--- src/rtl/uart_pkg.sv ---
`default_nettype none
// +--------------------------------------------------------------------------+
// | uart_pkg : framing constants and FSM state type shared by UART TX and RX  |
// | Revision : 1.0                                                           |
// +--------------------------------------------------------------------------+
package uart_pkg;

   localparam int unsigned C_CLK_FREQ  = 50_000_000;
   localparam int unsigned C_BAUD      = 115_200;
   localparam int unsigned C_DATA_BITS = 8;

   typedef enum logic [2:0] {
      IDLE   = 3'd0,
      START  = 3'd1,
      DATA   = 3'd2,
      PARITY = 3'd3,
      STOP   = 3'd4
   } uart_state_e;

endpackage
`default_nettype wire

--- src/rtl/uart_tx_if.sv ---
`default_nettype none
// +--------------------------------------------------------------------------+
// | uart_tx_if : byte handshake and serial line bundle of the UART TX         |
// | Revision   : 1.0                                                         |
// +--------------------------------------------------------------------------+
interface uart_tx_if;

   logic [7:0] tx_data;
   logic       tx_vld;
   logic       tx_rdy;
   logic       tx_uart;
   logic       tx_busy;

   modport master (
      output tx_data,
      output tx_vld,
      input  tx_rdy,
      input  tx_uart,
      input  tx_busy
   );

   modport slave (
      input  tx_data,
      input  tx_vld,
      output tx_rdy,
      output tx_uart,
      output tx_busy
   );

endinterface
`default_nettype wire

--- src/rtl/uart_baud_cnt.sv ---
`default_nettype none
// +--------------------------------------------------------------------------+
// | uart_baud_cnt : bit-period counter, pulses bit_end on the last cycle of   |
// |                 every BAUD_CNT-cycle bit while enabled                    |
// | Revision      : 1.0                                                      |
// +--------------------------------------------------------------------------+
module uart_baud_cnt #(
   parameter int unsigned BAUD_CNT = 434
) (
   input  logic clk,
   input  logic rst_n,
   input  logic en,
   output logic bit_end
);

   localparam int unsigned          C_W    = $clog2(BAUD_CNT);
   localparam logic [C_W-1:0]       C_LAST = C_W'(BAUD_CNT - 1);

   logic [C_W-1:0] r_cnt;

   always_ff @(posedge clk or negedge rst_n) begin
      if (!rst_n) begin
         r_cnt <= '0;
      end else if (!en || r_cnt == C_LAST) begin
         r_cnt <= '0;
      end else begin
         r_cnt <= r_cnt + 1'b1;
      end
   end

   assign bit_end = en && (r_cnt == C_LAST);

endmodule
`default_nettype wire

--- src/rtl/uart_tx.sv ---
`default_nettype none
// +--------------------------------------------------------------------------+
// | uart_tx  : UART transmitter, 8-N-1 (8-E-1 with UART_TX_PARITY_EN),        |
// |            LSB first, one byte per valid/ready handshake                  |
// | Revision : 1.0                                                           |
// +--------------------------------------------------------------------------+
module uart_tx
   import uart_pkg::*;
#(
   parameter int unsigned CLK_FREQ = C_CLK_FREQ,
   parameter int unsigned BAUD     = C_BAUD,
   parameter int unsigned BAUD_CNT = CLK_FREQ / BAUD
) (
   input  logic     clk,
   input  logic     rst_n,
   uart_tx_if.slave tx_if
);

   localparam logic [2:0] C_LAST_BIT = 3'(C_DATA_BITS - 1);

   uart_state_e            r_state;
   uart_state_e            w_next_state;
   logic [C_DATA_BITS-1:0] r_shift;
   logic [C_DATA_BITS-1:0] w_shift_next;
   logic [2:0]             r_bit_cnt;
   logic [2:0]             w_bit_cnt_next;
   logic                   r_tx_uart;
   logic                   w_line_next;
   logic                   w_bit_end;
`ifdef UART_TX_PARITY_EN
   logic                   r_parity;
`endif

   uart_baud_cnt #(
      .BAUD_CNT (BAUD_CNT)
   ) u_baud_cnt (
      .clk     (clk),
      .rst_n   (rst_n),
      .en      (r_state != IDLE),
      .bit_end (w_bit_end)
   );

   always_ff @(posedge clk or negedge rst_n) begin
      if (!rst_n) begin
         r_state   <= IDLE;
         r_shift   <= '0;
         r_bit_cnt <= '0;
         r_tx_uart <= 1'b1;
      end else begin
         r_state   <= w_next_state;
         r_shift   <= w_shift_next;
         r_bit_cnt <= w_bit_cnt_next;
         r_tx_uart <= w_line_next;
      end
   end

`ifdef UART_TX_PARITY_EN
   // Even parity is latched with the byte since the shifter loses the data.
   always_ff @(posedge clk or negedge rst_n) begin
      if (!rst_n) begin
         r_parity <= 1'b0;
      end else if (r_state == IDLE && tx_if.tx_vld) begin
         r_parity <= ^tx_if.tx_data;
      end
   end
`endif

   always_comb begin
      w_next_state   = r_state;
      w_shift_next   = r_shift;
      w_bit_cnt_next = r_bit_cnt;
      w_line_next    = 1'b1;
      case (r_state)
         IDLE: begin
            if (tx_if.tx_vld) begin
               w_next_state = START;
               w_shift_next = tx_if.tx_data;
            end
         end
         START: begin
            if (w_bit_end) w_next_state = DATA;
         end
         DATA: begin
            if (w_bit_end) begin
               w_shift_next = r_shift >> 1;
               if (r_bit_cnt == C_LAST_BIT) begin
                  w_bit_cnt_next = '0;
`ifdef UART_TX_PARITY_EN
                  w_next_state   = PARITY;
`else
                  w_next_state   = STOP;
`endif
               end else begin
                  w_bit_cnt_next = r_bit_cnt + 3'd1;
               end
            end
         end
`ifdef UART_TX_PARITY_EN
         PARITY: begin
            if (w_bit_end) w_next_state = STOP;
         end
`endif
         STOP: begin
            if (w_bit_end) w_next_state = IDLE;
         end
         default: w_next_state = IDLE;
      endcase

      // Line level is derived from the upcoming state so tx_uart stays a pure register.
      case (w_next_state)
         START:   w_line_next = 1'b0;
         DATA:    w_line_next = w_shift_next[0];
`ifdef UART_TX_PARITY_EN
         PARITY:  w_line_next = r_parity;
`endif
         default: w_line_next = 1'b1;
      endcase
   end

   assign tx_if.tx_uart = r_tx_uart;
   assign tx_if.tx_rdy  = (r_state == IDLE);
   assign tx_if.tx_busy = (r_state != IDLE);

endmodule
`default_nettype wire
--- src/flat_wrapper.sv ---
// flat-port wrapper written by rule: the top's interface ports become plain ports
module uart_tx_flat import uart_pkg::*;
#(
   parameter int unsigned CLK_FREQ = C_CLK_FREQ,
   parameter int unsigned BAUD     = C_BAUD,
   parameter int unsigned BAUD_CNT = CLK_FREQ / BAUD
)
  (clk, rst_n, tx_if_tx_data, tx_if_tx_vld, tx_if_tx_rdy, tx_if_tx_uart, tx_if_tx_busy);
  uart_tx_if tx_if_i ();
  input  logic clk;
  input  logic rst_n;
  input wire logic [$bits(tx_if_i.tx_data)-1:0] tx_if_tx_data;
  input wire logic [$bits(tx_if_i.tx_vld)-1:0] tx_if_tx_vld;
  output wire logic [$bits(tx_if_i.tx_rdy)-1:0] tx_if_tx_rdy;
  output wire logic [$bits(tx_if_i.tx_uart)-1:0] tx_if_tx_uart;
  output wire logic [$bits(tx_if_i.tx_busy)-1:0] tx_if_tx_busy;
  assign tx_if_i.tx_data = tx_if_tx_data;
  assign tx_if_i.tx_vld = tx_if_tx_vld;
  assign tx_if_tx_rdy = tx_if_i.tx_rdy;
  assign tx_if_tx_uart = tx_if_i.tx_uart;
  assign tx_if_tx_busy = tx_if_i.tx_busy;
  uart_tx #(.CLK_FREQ(CLK_FREQ), .BAUD(BAUD), .BAUD_CNT(BAUD_CNT)) u_core (.clk(clk), .rst_n(rst_n), .tx_if(tx_if_i));
endmodule
--- config.mk ---
export PLATFORM = ihp-sg13g2
export DESIGN_NAME = uart_tx_flat
export DESIGN_NICKNAME = d
export VERILOG_FILES = /design/src/rtl/uart_pkg.sv /design/src/rtl/uart_tx_if.sv /design/src/rtl/uart_baud_cnt.sv /design/src/rtl/uart_tx.sv /design/src/flat_wrapper.sv
export SDC_FILE = /design/constraint.sdc
export NUM_CORES = 1
export LEC_CHECK = 0
export BUFFER_PORTS_ARGS = -buffer_cell sg13g2_buf_2
export CORE_AREA = 20 20 83 86
export CTS_BUF_LIST = sg13g2_buf_2
export DETAILED_ROUTE_END_ITERATION = 10
export DIE_AREA = 0 0 103 106
export GPL_TIMING_DRIVEN = 0
export PLACE_DENSITY = 0.75
export SYNTH_ARGS = -nofsm -noshare
export SYNTH_HDL_FRONTEND = slang
export SYNTH_SLANG_ARGS = --single-unit
--- constraint.sdc ---
create_clock -name clk -period 1.6 [get_ports clk]
set_input_delay 0.32 -clock clk [delete_from_list [all_inputs] [get_ports clk]]
set_output_delay 0.32 -clock clk [all_outputs]
set_load 0.02 [all_outputs]
## After elaboration in Yosys (flattened, before gate mapping)

Cells that the tools add are included.
Widths: inputs -> output; s select.

- Flip-flop bits (word level): 24
- Input port bits: 11
- Output and inout bits: 3

- Add/sub/neg operators: 2
- Equal/unequal tests: 9
- Multiplexer cells: 12
- Reduce and logical (&&, ||, !) cells: 8

Operators by type and width:

| kind | number |
|---|---|
| $mux 3 | 6 |
| $mux 8 | 2 |
| $pmux 8 s2 | 1 |
| $pmux 3 s4 | 1 |
| $add 9x1->9 const B | 1 |
| $eq 9x9->1 const B | 1 |
| $mux 9 | 1 |
| $eq 3x1->1 const B | 2 |
| $eq 3x2->1 const B | 2 |
| $eq 3x3->1 const B | 2 |
| $ne 2x2->1 const B | 2 |
| $add 3x1->3 const B | 1 |
| $logic_not 3->1 | 1 |
| $reduce_and 3->1 | 1 |
| $reduce_bool 3->1 | 1 |
| $pmux 1 s2 | 1 |
| $reduce_and 2->1 | 1 |
| $reduce_bool 2->1 | 1 |
| $logic_and 1x1->1 | 1 |
| $logic_not 1->1 | 1 |
| $logic_or 1x1->1 | 1 |

## Longest topological paths before layout

Gate-level depths: netlist of run 1.

- Depth in word-level cells: 6
- Gate-level depth with buffers: 6

## Modules after synthesis

Synthesis of run 1 repeated with hierarchy kept, for this count alone.

- Cells, all modules: 125
- Area, all modules: 2218.8 um2

By module, submodules not included:

| module | times used | cells each | area each (um2) | seq. area each (um2) |
|---|---|---|---|---|
| uart_tx | 1 | 74 | 1324.3 | 734.8 |
| uart_baud_cnt | 1 | 51 | 894.5 | 440.9 |

## Worst setup path before layout of run 1

No wires, ideal clock.

- Path type: reg-to-reg
- Start point: register u_core.r_state[0]
- End point: register u_core.r_tx_uart (netlist: u_core.tx_if.tx_uart)
- Setup time: 117 ps
- Arrival: 1007 ps
- Data required time: 1483 ps
- Path slack: 476 ps
- Stages on the path, launching flop included: 7
- Period minus slack after synthesis: 1124 ps
- Path through: dfrbpq_1 > nor3_2 > and2_1 > buf_2 > a21oi_2 > a221oi_1 > a21o_1

- Elaborated cells between the ends (all ways): 17
- Those cells by class: eq/ne (5); mux (9); reduce/logical (3)

RTL lines:

| what | line | RTL |
|---|---|---|
| start: declaration | uart_tx.sv:21 | `uart_state_e r_state;` |
| start signal: assignment | uart_tx.sv:50 | `r_state <= w_next_state;` |
| $logic_not 3->1 (*) | - |  |
| net tx_if_tx_rdy | flat_wrapper.sv:14 | `output wire logic [$bits(tx_if_i.tx_rdy)-1:0] tx_if_tx_rdy;` |
| $pmux 3 s4 | uart_tx.sv:73 | `case (r_state)` |
| $eq 3x2->1 or $eq 3x1->1 (tied branches) | uart_tx.sv:110 | `case (w_next_state)` |
| $pmux 1 s2 (*) | uart_tx.sv:110 |  |
| end signal: assignment | uart_tx.sv:53 | `r_tx_uart <= w_line_next;` |
| end: declaration | uart_tx.sv:27 | `logic r_tx_uart;` |

Mark *: on every way through the listed nets, which the timed path passes. The rest lies on a longest branch. The select of a mux whose other input is x is not followed.
A chain may end at the register's enable or synchronous reset.

## Worst setup path after layout of run 1

- Start point: register u_core.u_baud_cnt.r_cnt[0]
- End point: register u_core.r_bit_cnt[1]

- Longest elaborated chain between the ends: 3

RTL lines:

| what | line | RTL |
|---|---|---|
| start: declaration | uart_baud_cnt.sv:19 | `logic [C_W-1:0] r_cnt;` |
| start signal: assignment | uart_baud_cnt.sv:27 | `r_cnt <= r_cnt + 1'b1;` |
| $eq 9x9->1 | uart_baud_cnt.sv:31 | `assign bit_end = en && (r_cnt == C_LAST);` |
| $logic_and 1x1->1 | uart_baud_cnt.sv:31 |  |
| $reduce_and 2->1 (no source line) | - |  |
| end signal: assignment | uart_tx.sv:52 | `r_bit_cnt <= w_bit_cnt_next;` |
| end: declaration | uart_tx.sv:25 | `logic [2:0] r_bit_cnt;` |

No other way between the ends.

==> results of run 1 <==
sequential cells by signal, indices dropped and copies added (netlist names):
register                 cells
u_core.u_baud_cnt.r_cnt      9
u_core.r_shift               8
u_core.r_bit_cnt             3
u_core.r_state               3
u_core.tx_if.tx_uart         1
kinds of logic after synthesis:
logic type      Yosys count
flops                    24
xor+xnor                 11
simple gates             53
buf+inv                   8
compound gates           15
where the power goes:
group / total, mW / internal (mW) / switching [mW]
logic: 0.155 / 0.0822 / 0.0728
registers: 1.00 / 0.941 / 0.0587
clock network: 0.179 / 0.0626 / 0.116
total: 1.33 / 1.09 / 0.248
layer usage:
metal	vias up	track usage
Metal1	443	-
Metal2	388	0.109
Metal3	8	0.0655
Metal4	0	0.00138
Metal5	-	0
cell type report:
type | count | area [µm²] | area share
buffer | 2 | 32.7 | 0.0145
clock buffer | 5 | 45.4 | 0.0202
inverter | 6 | 32.7 | 0.0145
multi-input combinational | 79 | 795 | 0.353
sequential | 24 | 1180 | 0.523
timing repair buffer | 20 | 169 | 0.0750
cell usage in the layout (no fill, tap or decap), drive strengths merged, types with 3 or more instances in the layout:
master | netlist | routed
nand2b | 3 | 3
nor3 | 3 | 3
xor2 | 5 | 5
dfrbpq | 24 | 24
nand3 | 4 | 4
xnor2 | 6 | 6
a21oi | 3 | 3
a22oi | 6 | 6
o21ai | 3 | 3
nand2 | 19 | 19
buf | 2 | 27
nor2 | 14 | 14
inv | 6 | 6
final timing paths:
path	startpoint	endpoint	slack, ps	depth (start not counted)
min in group asynchronous	rst_n	u_core.u_baud_cnt.r_cnt[4]$_DFF_PN0_	550	3
hold / removal	u_core.r_bit_cnt[1]$_DFFE_PN0P_	u_core.r_bit_cnt[1]$_DFFE_PN0P_	300	1
max in group asynchronous	rst_n	u_core.r_shift[0]$_DFF_PN0_	910	3
setup reg to reg	u_core.u_baud_cnt.r_cnt[0]$_DFF_PN0_	u_core.r_bit_cnt[1]$_DFFE_PN0P_	270	7
setup / recovery	u_core.u_baud_cnt.r_cnt[0]$_DFF_PN0_	u_core.r_bit_cnt[1]$_DFFE_PN0P_	270	7
hold reg to reg	u_core.r_bit_cnt[1]$_DFFE_PN0P_	u_core.r_bit_cnt[1]$_DFFE_PN0P_	300	1
==> results.json, run 1 <==
{
  "status": "finished, final reports clean",
  "synthCells": 111,
  "cap_violations": 0,
  "core_mm2": 0.00377,
  "io_buffers": 13,
  "synthMuxAreaShare": 0,
  "ctsHoldBuffers": 0,
  "dieArea_mm2": 0.0109,
  "ant_nets": 0,
  "yosysTopAreaCellShare": 0.578,
  "num-nets-final": 149,
  "place_area_mm2": 0.00220,
  "setup-tns-final_ps": 0,
  "drive_gt1_frac": 0.191,
  "grt_pass1_wl_um": 5030,
  "avgSynthCellArea_um2": 18.3,
  "synth_area_leader_cell": "dfrbpq_1",
  "synthFlopType": "dfrbpq_1",
  "initial_utilization": 0.539,
  "routedWlPerCell_um": 22.2,
  "num_vias": 839,
  "synth_compound_area_frac": 0.0810,
  "path_clk_slew_ps": 70,
  "wl_metal3_um": 1320,
  "placedCellCount": 131,
  "hold_slack_ps": 298,
  "crit_arrival_ps": 1410,
  "io_pins": 14,
  "cts_buffer_depth": 2,
  "dr_wl_metal4_um": 39,
  "yosys-top-cells-count": "24 x dfrbpq_1, 19 x nand2_1, 14 x nor2_1",
  "report.final.slew_viol_count": 0,
  "grt_pass1_vias": 886,
  "worst_setup_path_start_kind": "flip-flop",
  "fillers": 186,
  "power_mw": 1.33,
  "n_tap_cell": 0,
  "grt_max_degree": 9,
  "wl_um": 3030,
  "grt_overflow": 0,
  "dr.pass1.iters": 4,
  "path_cells": "nand3b_1 -> nor4_2 -> and2_2 -> buf_8 -> buf_1 -> nand2_1 -> xnor2_1",
  "htreeDepth": 2,
  "metal2_length_um": 1670,
  "n_antenna_cell": 0,
  "drt_iter0_drc": 36,
  "grt_usage": 0.0423,
  "finalSetupViolCount": 0,
  "cts_buffers": 5,
  "max-slew-margin-rel": 0.899,
  "peakVddDrop_uv": 3790,
  "drc": 0,
  "slowest_delay_ps": 260,
  "synth_comb_area_leader": "simple AND/OR/NAND/NOR gates",
  "worstMarginPinSlew_ps": 254,
  "cp.required_ps": 1680,
  "die_y_um": 106,
  "synthesis.nets": 122,
  "period_minus_slack_ps": 1330,
  "final_core_util": 0.596,
  "cts.sinks": 24,
  "hpwlAfterDp_um": 2380,
  "topRoutingLayerUsed": "Metal4",
  "period_share": 0.833,
  "fin_ws_ps": 267,
  "root_buffer": "buf_2",
  "yosys_warnings": 1,
  "finalHoldViolCount": 0,
  "finalInstanceArea_mm2": 0.00225,
  "drt-vias-per-instance": 6.17,
  "die_w_um": 103,
  "synth-simple-area-share": 0.231,
  "syn_area_mm2": 0.00204,
  "cp-end-kind": "flip-flop",
  "areaGrowthSynthToFinish_pct": 10.5,
  "fin_skew_ps": 5.29,
  "path_class": "reg -> reg",
  "p_leak_nw": 108,
  "path_buf_inv": 2,
  "layout.cells.non_filler": 136,
  "max_freq_mhz": 750,
  "postCtsSetupRepairBufs": 0,
  "clock_latency_ps": 190,
  "place.gp.congestion": 0.487,
  "path_delay_family": "simple AND/OR/NAND/NOR gates",
  "pre_cts_ws_ps": 283,
  "cellPowerDensity_mw_per_mm2": 593,
  "ys_seq_area_frac": 0.578,
  "cpMaxStageDelayCell": "dfrbpq_1",
  "post_cts_resized": 0,
  "hold_class": "reg -> reg",
  "rsz0062_at_grt": "no",
  "synth_xor_area_frac": 0.0784,
  "crit_fanout": 8,
  "ys_types": 28,
  "synth.area.top_cells": "dfrbpq_1 58%, nand2_1 6.8%, nor2_1 5.0%",
  "rows": 16,
  "synth_seq_cells": 24,
  "cts_tree": "done",
  "drv_fanout": 0,
  "antenna_found_initial": 0,
  "synth_most_common_cell": "dfrbpq_1"
}
(Power assumes the default switching activity.)
==> run 2, diff against run 1 <==
- clock period: 1.6 -> 1.35 ns (I/O delays scaled with it)
==> results.json, run 2 (same netlist as run 1, synthesis figures left out) <==
{
  "netSwitchingFraction": 0.187,
  "io_pins": 14,
  "rsz0062_at_grt": "yes",
  "drv_fanout": 0,
  "p_leak_nw": 106,
  "max-slew-margin-rel": 0.897,
  "pwr-share-seq": 0.748,
  "initial_utilization": 0.539,
  "rows": 16,
  "drt-vias-per-instance": 6.23,
  "fillers": 189,
  "cp.required_ps": 1440,
  "die_y_um": 106,
  "dr.pass1.iters": 3,
  "placedCellCount": 131,
  "hpwlAfterDp_um": 2380,
  "grt_max_degree": 9,
  "root_buffer": "buf_2",
  "final_common_cell": "dfrbpq_1",
  "grt_pass1_wl_um": 5030,
  "crit_fanout": 7,
  "ff2ff_path_depth": 6,
  "crit_arrival_ps": 1420,
  "dieArea_mm2": 0.0109,
  "drc": 0,
  "num_vias": 866,
  "ant_nets": 0,
  "cap_violations": 0,
  "clock_latency_ps": 200,
  "final_core_util": 0.603,
  "p_sw_uw": 296,
  "peakVddDrop_uv": 3250,
  "hold_start": "tx_if_tx_data[7]",
  "cts_buffers": 5,
  "path_class": "reg -> reg",
  "cp-end-kind": "flip-flop",
  "htreeDepth": 2,
  "hold_class": "in -> reg",
  "cts_tree": "done",
  "fin_skew_ps": 5.01,
  "report.final.slew_viol_count": 0,
  "die_w_um": 103,
  "max_freq_mhz": 747,
  "setup-tns-final_ps": 0,
  "multi_input_area_um2": 795,
  "combPwrFrac": 0.116,
  "finalSetupViolCount": 0,
  "status": "finished, final reports clean",
  "cts.sinks": 24,
  "period_minus_slack_ps": 1340,
  "p_int_mw": 1.29,
  "wl_um": 3120,
  "worstMarginPinSlew_ps": 258,
  "startpoint": "u_core.u_baud_cnt.r_cnt[0]$_DFF_PN0_",
  "regMostFlops": "u_core.u_baud_cnt.r_cnt",
  "cellPowerDensity_mw_per_mm2": 696,
  "drt_iter0_drc": 28,
  "worst_setup_path_start_kind": "flip-flop",
  "largest_reg_flops": 9,
  "io_buffers": 13,
  "worstHoldPathCells": 3,
  "core_mm2": 0.00377,
  "place.gp.congestion": 0.487,
  "ctsHoldBuffers": 0,
  "n_antenna_cell": 0,
  "grt_overflow": 0,
  "register_area_mm2": 0.00118,
  "final_cell_mix": "24 x dfrbpq_1, 21 x buf_2, 19 x nand2_1",
  "clkPwrFrac": 0.136,
  "antenna_found_initial": 0,
  "finalHoldViolCount": 0,
  "reg_top3": "u_core.u_baud_cnt.r_cnt (9), u_core.r_shift (8)",
  "r2r_start": "u_core.u_baud_cnt.r_cnt[0]$_DFF_PN0_",
  "grt_pass1_vias": 886,
  "path_clk_slew_ps": 70,
  "areaGrowthSynthToFinish_pct": 11.8,
  "layout.cells.non_filler": 139,
  "drive_gt1_frac": 0.201,
  "period_share": 0.991,
  "routedWlPerCell_um": 22.5,
  "cts_buffer_depth": 2,
  "grt_usage": 0.0423,
  "n_tap_cell": 0,
  "num-nets-final": 152
}
[run 2: final cells by class]
class / count / area share
plain buffers: 2 / 0.0144
inverters: 6 / 0.0144
repair buffers: 23 / 0.0853
clock buffers: 5 / 0.0199
multi-input cells: 79 / 0.349
flip-flops and latches: 24 / 0.517
[run 2: worst max-delay path: stages, from the launching register on]
cell and delay (ps):
dfrbpq_1 260, nand3b_1 170, nor4_2 230, buf_1 130, a21oi_2 110, a221oi_1 180, a21o_1 140
[run 2: path summary, 6_finish.rpt]
| kind | endpoint | slack, ps |
|---|---|---|
| worst max-delay path | u_core.tx_if.tx_uart$_DFF_PN1_ | 10 |
| worst min-delay path | u_core.r_shift[7]$_DFFE_PN0P_ | 250 |
| worst max register to register | u_core.tx_if.tx_uart$_DFF_PN1_ | 10 |
| worst min register to register | u_core.r_shift[3]$_DFFE_PN0P_ | 300 |
| max in group asynchronous | u_core.u_baud_cnt.r_cnt[0]$_DFF_PN0_ | 710 |
| min in group asynchronous | u_core.u_baud_cnt.r_cnt[4]$_DFF_PN0_ | 500 |
[run 2: per-stage QoR]
stage / hold WS, ps / setup slack, ps / total power [mW] / cell area [µm²]
2_1_floorplan: 260 / 226 / 1.33 / 2040
3_3_place_gp: 270 / 163 / 1.37 / 2150
3_5_place_dp: 281 / 33.5 / 1.38 / 2200
4_1_cts: 243 / 4.40 / 1.59 / 2250
5_1_grt: 244 / -76.4 / 1.63 / 2280
6_report: 246 / 12.2 / 1.58 / 2280
[run 2: metal layers]
layer / up-vias / routed length [µm] / track usage
Metal1: 449 / - / -
Metal2: 403 / 1730 / 0.109
Metal4: 0 / 58 / 0.00138
Metal5: - / 0 / 0
Metal3: 14 / 1330 / 0.0655
[run 2: power by group through the flow]
stage               Sequential, mW  Clock [mW]  Combinational [mW]
finish                        1.19       0.215               0.184
global route                  1.19       0.235               0.204
CTS                           1.19       0.216               0.184
detailed placement            1.20           0               0.182
global placement              1.20           0               0.172
floorplan                     1.19           0               0.142
[run 2: repair_timing]
| item | in CTS | in global routing |
|---|---|---|
| setup buffers | 0 | 3 |
| setup endpoints to repair | 0 | 9 |
| gates resized for setup | 0 | 2 |
==> run 3, diff against run 2 <==
- CTS_CLUSTER_DIAMETER: not set -> 30
- PLACE_DENSITY: 0.75 -> 0.8
- SYNTH_HIERARCHICAL: not set -> 1
==> results.json, run 3 <==
{
  "ys_seq_area_frac": 0.530,
  "synth_comb_area_leader": "simple AND/OR/NAND/NOR gates",
  "areaGrowthSynthToFinish_pct": 18.2,
  "routedWlPerCell_um": 23.2,
  "fin_ws_ps": 26.5,
  "pre_cts_ws_ps": -312,
  "hold_slack_ps": 214,
  "finalHoldViolCount": 0,
  "wl_um": 3990,
  "cp.required_ps": 1440,
  "path_clk_slew_ps": 70,
  "grt_pass1_wl_um": 6540,
  "synth_most_common_cell": "dfrbpq_1",
  "io_pins": 14,
  "drv_fanout": 0,
  "multi_input_area_um2": 875,
  "synth-simple-area-share": 0.213,
  "final_common_cell": "buf_1",
  "final_cell_mix": "28 x buf_1, 20 x buf_2, 20 x dfrbpq_1",
  "r2r_start": "u_core/u_baud_cnt/r_cnt[1]$_DFF_PN0_",
  "max-slew-margin-rel": 0.869,
  "rsz0062_at_grt": "yes",
  "dieArea_mm2": 0.0109,
  "drive_gt1_frac": 0.215,
  "rows": 16,
  "worst_setup_path_start_kind": "flip-flop",
  "p_leak_nw": 87.1,
  "cts_buffers": 5,
  "placedCellCount": 146,
  "cts_tree": "done",
  "cap_violations": 0,
  "yosysTopAreaCellShare": 0.530,
  "max_freq_mhz": 756,
  "cp-end-kind": "flip-flop",
  "reg_top3": "u_core/u_baud_cnt/r_cnt (9), u_core/r_shift (8)",
  "dr.pass1.iters": 4,
  "power_mw": 1.59,
  "synthFlopType": "dfrbpq_1",
  "hold_start": "tx_if_tx_data[7]",
  "yosys-top-cells-count": "24 x dfrbpq_1, 17 x inv_1, 13 x o21ai_1, 9 x a221oi_1, 7 x nand2_1",
  "root_buffer": "buf_2",
  "layout.cells.non_filler": 172,
  "finalInstanceArea_mm2": 0.00262,
  "synth_compound_area_frac": 0.145,
  "period_share": 0.980,
  "hold_class": "in -> reg",
  "fillers": 179,
  "grt_pass1_vias": 1070,
  "synth_xor_area_frac": 0.0196,
  "n_antenna_cell": 0,
  "r2r-end": "u_core/r_bit_cnt[2]$_DFFE_PN0P_",
  "finalSetupViolCount": 0,
  "regMostFlops": "u_core/u_baud_cnt/r_cnt",
  "die_y_um": 106,
  "ys_types": 29,
  "fin_skew_ps": 4.50,
  "period_minus_slack_ps": 1320,
  "io_buffers": 13,
  "synthCells": 125,
  "synth_seq_cells": 24,
  "hpwlAfterDp_um": 2580,
  "worstHoldPathCells": 3,
  "synthMuxAreaShare": 0.00818,
  "worstMarginPinSlew_ps": 329,
  "crit_arrival_ps": 1410,
  "drc": 0,
  "num_vias": 1074,
  "htreeDepth": 2,
  "drt_iter0_drc": 47,
  "path_class": "reg -> reg",
  "num-nets-final": 185,
  "grt_max_degree": 9,
  "n_tap_cell": 0,
  "register_area_mm2": 0.00118,
  "min_to": "u_core/r_shift[7]$_DFFE_PN0P_",
  "status": "finished, final reports clean",
  "ant_nets": 0,
  "cellPowerDensity_mw_per_mm2": 607,
  "grt_usage": 0.0560,
  "largest_reg_flops": 9,
  "ff2ff_path_depth": 9,
  "drt-vias-per-instance": 6.24,
  "cts_buffer_depth": 2,
  "synth_area_leader_cell": "dfrbpq_1",
  "grt_overflow": 0,
  "syn_area_mm2": 0.00222,
  "avgSynthCellArea_um2": 17.8,
  "antenna_found_initial": 0,
  "peakVddDrop_uv": 9580,
  "yosys_warnings": 5,
  "rrSetupSlack_ps": 30,
  "synth.area.top_cells": "dfrbpq_1 53%, a221oi_1 5.9%, o21ai_1 5.3%",
  "synthesis.nets": 136,
  "report.final.slew_viol_count": 0,
  "crit_fanout": 7,
  "place.gp.congestion": 0.502,
  "place_area_mm2": 0.00240,
  "ctsHoldBuffers": 0,
  "cts.sinks": 24,
  "clock_latency_ps": 210,
  "core_mm2": 0.00377,
  "die_w_um": 103,
  "initial_utilization": 0.588
}
run 3: final cells by class:
type / count / share of cell area
sequential: 24 / 0.451
buffer: 4 / 0.0270
inverter: 17 / 0.0360
multi-input combinational: 79 / 0.334
timing repair buffer: 43 / 0.135
clock buffer: 5 / 0.0173
run 3: cell families (layout without fill, tap and decap cells):
logic type	Yosys count	count (layout)
AOI/OAI and AO/OA	29	29
xor gates and xnor gates	3	3
buffers and inverters	22	69
DFF	24	24
muxes	1	1
and+or+nand+nor	46	46
run 3: where the power goes:
| part | internal (mW) | switching [mW] |
|---|---|---|
| clock | 0.0743 | 0.149 |
| combinational | 0.115 | 0.111 |
| sequential | 1.08 | 0.0600 |
| total | 1.27 | 0.319 |
run 3: routing by layer:
layer | global-route usage | routed length (µm)
Metal5 | 0 | 0
Metal4 | 0.00874 | 266
Metal3 | 0.0770 | 1670
Metal2 | 0.151 | 2060
run 3: per-stage QoR:
| step | utilization | setup TNS, ps |
|---|---|---|
| after global placement | 0.620 | -218 |
| after CTS | 0.698 | 0 |
| final | 0.695 | 0 |
| after global routing | 0.695 | -219 |
| after detailed placement | 0.635 | -2860 |
| after floorplan | - | 0 |
run 3: what timing repair did:
action	4_1_cts	5_1_grt
resized for setup	10	2
endpoints found under the setup margin	11	10
cloned	0	0
setup buffers	21	4
pin swaps	5	5
run 3: critical path: stages, from the launching register on:
cell and delay [ps]:
dfrbpq_2 200, nand2b_2 120, nor3_2 90, buf_1 100, and4_2 180, and2_1 100, and2_2 120, buf_8 80
and3_1 120, xor2_1 90
run 3: worst max path at each step:
stage | start | to | slack [ps]
2_1_floorplan | u_core/r_state[0]$_DFF_PN0_ | u_core/r_shift[1]$_DFFE_PN0P_ | 20
3_3_place_gp | u_core/u_baud_cnt/r_cnt[5]$_DFF_PN0_ | u_core/r_shift[4]$_DFFE_PN0P_ | -30
3_5_place_dp | u_core/u_baud_cnt/r_cnt[1]$_DFF_PN0_ | u_core/r_shift[7]$_DFFE_PN0P_ | -310
4_1_cts | u_core/u_baud_cnt/r_cnt[1]$_DFF_PN0_ | u_core/u_baud_cnt/r_cnt[7]$_DFF_PN0_ | 30
5_1_grt | u_core/u_baud_cnt/r_cnt[1]$_DFF_PN0_ | u_core/r_bit_cnt[2]$_DFFE_PN0P_ | -50
6_report | u_core/u_baud_cnt/r_cnt[1]$_DFF_PN0_ | u_core/r_bit_cnt[2]$_DFFE_PN0P_ | 30
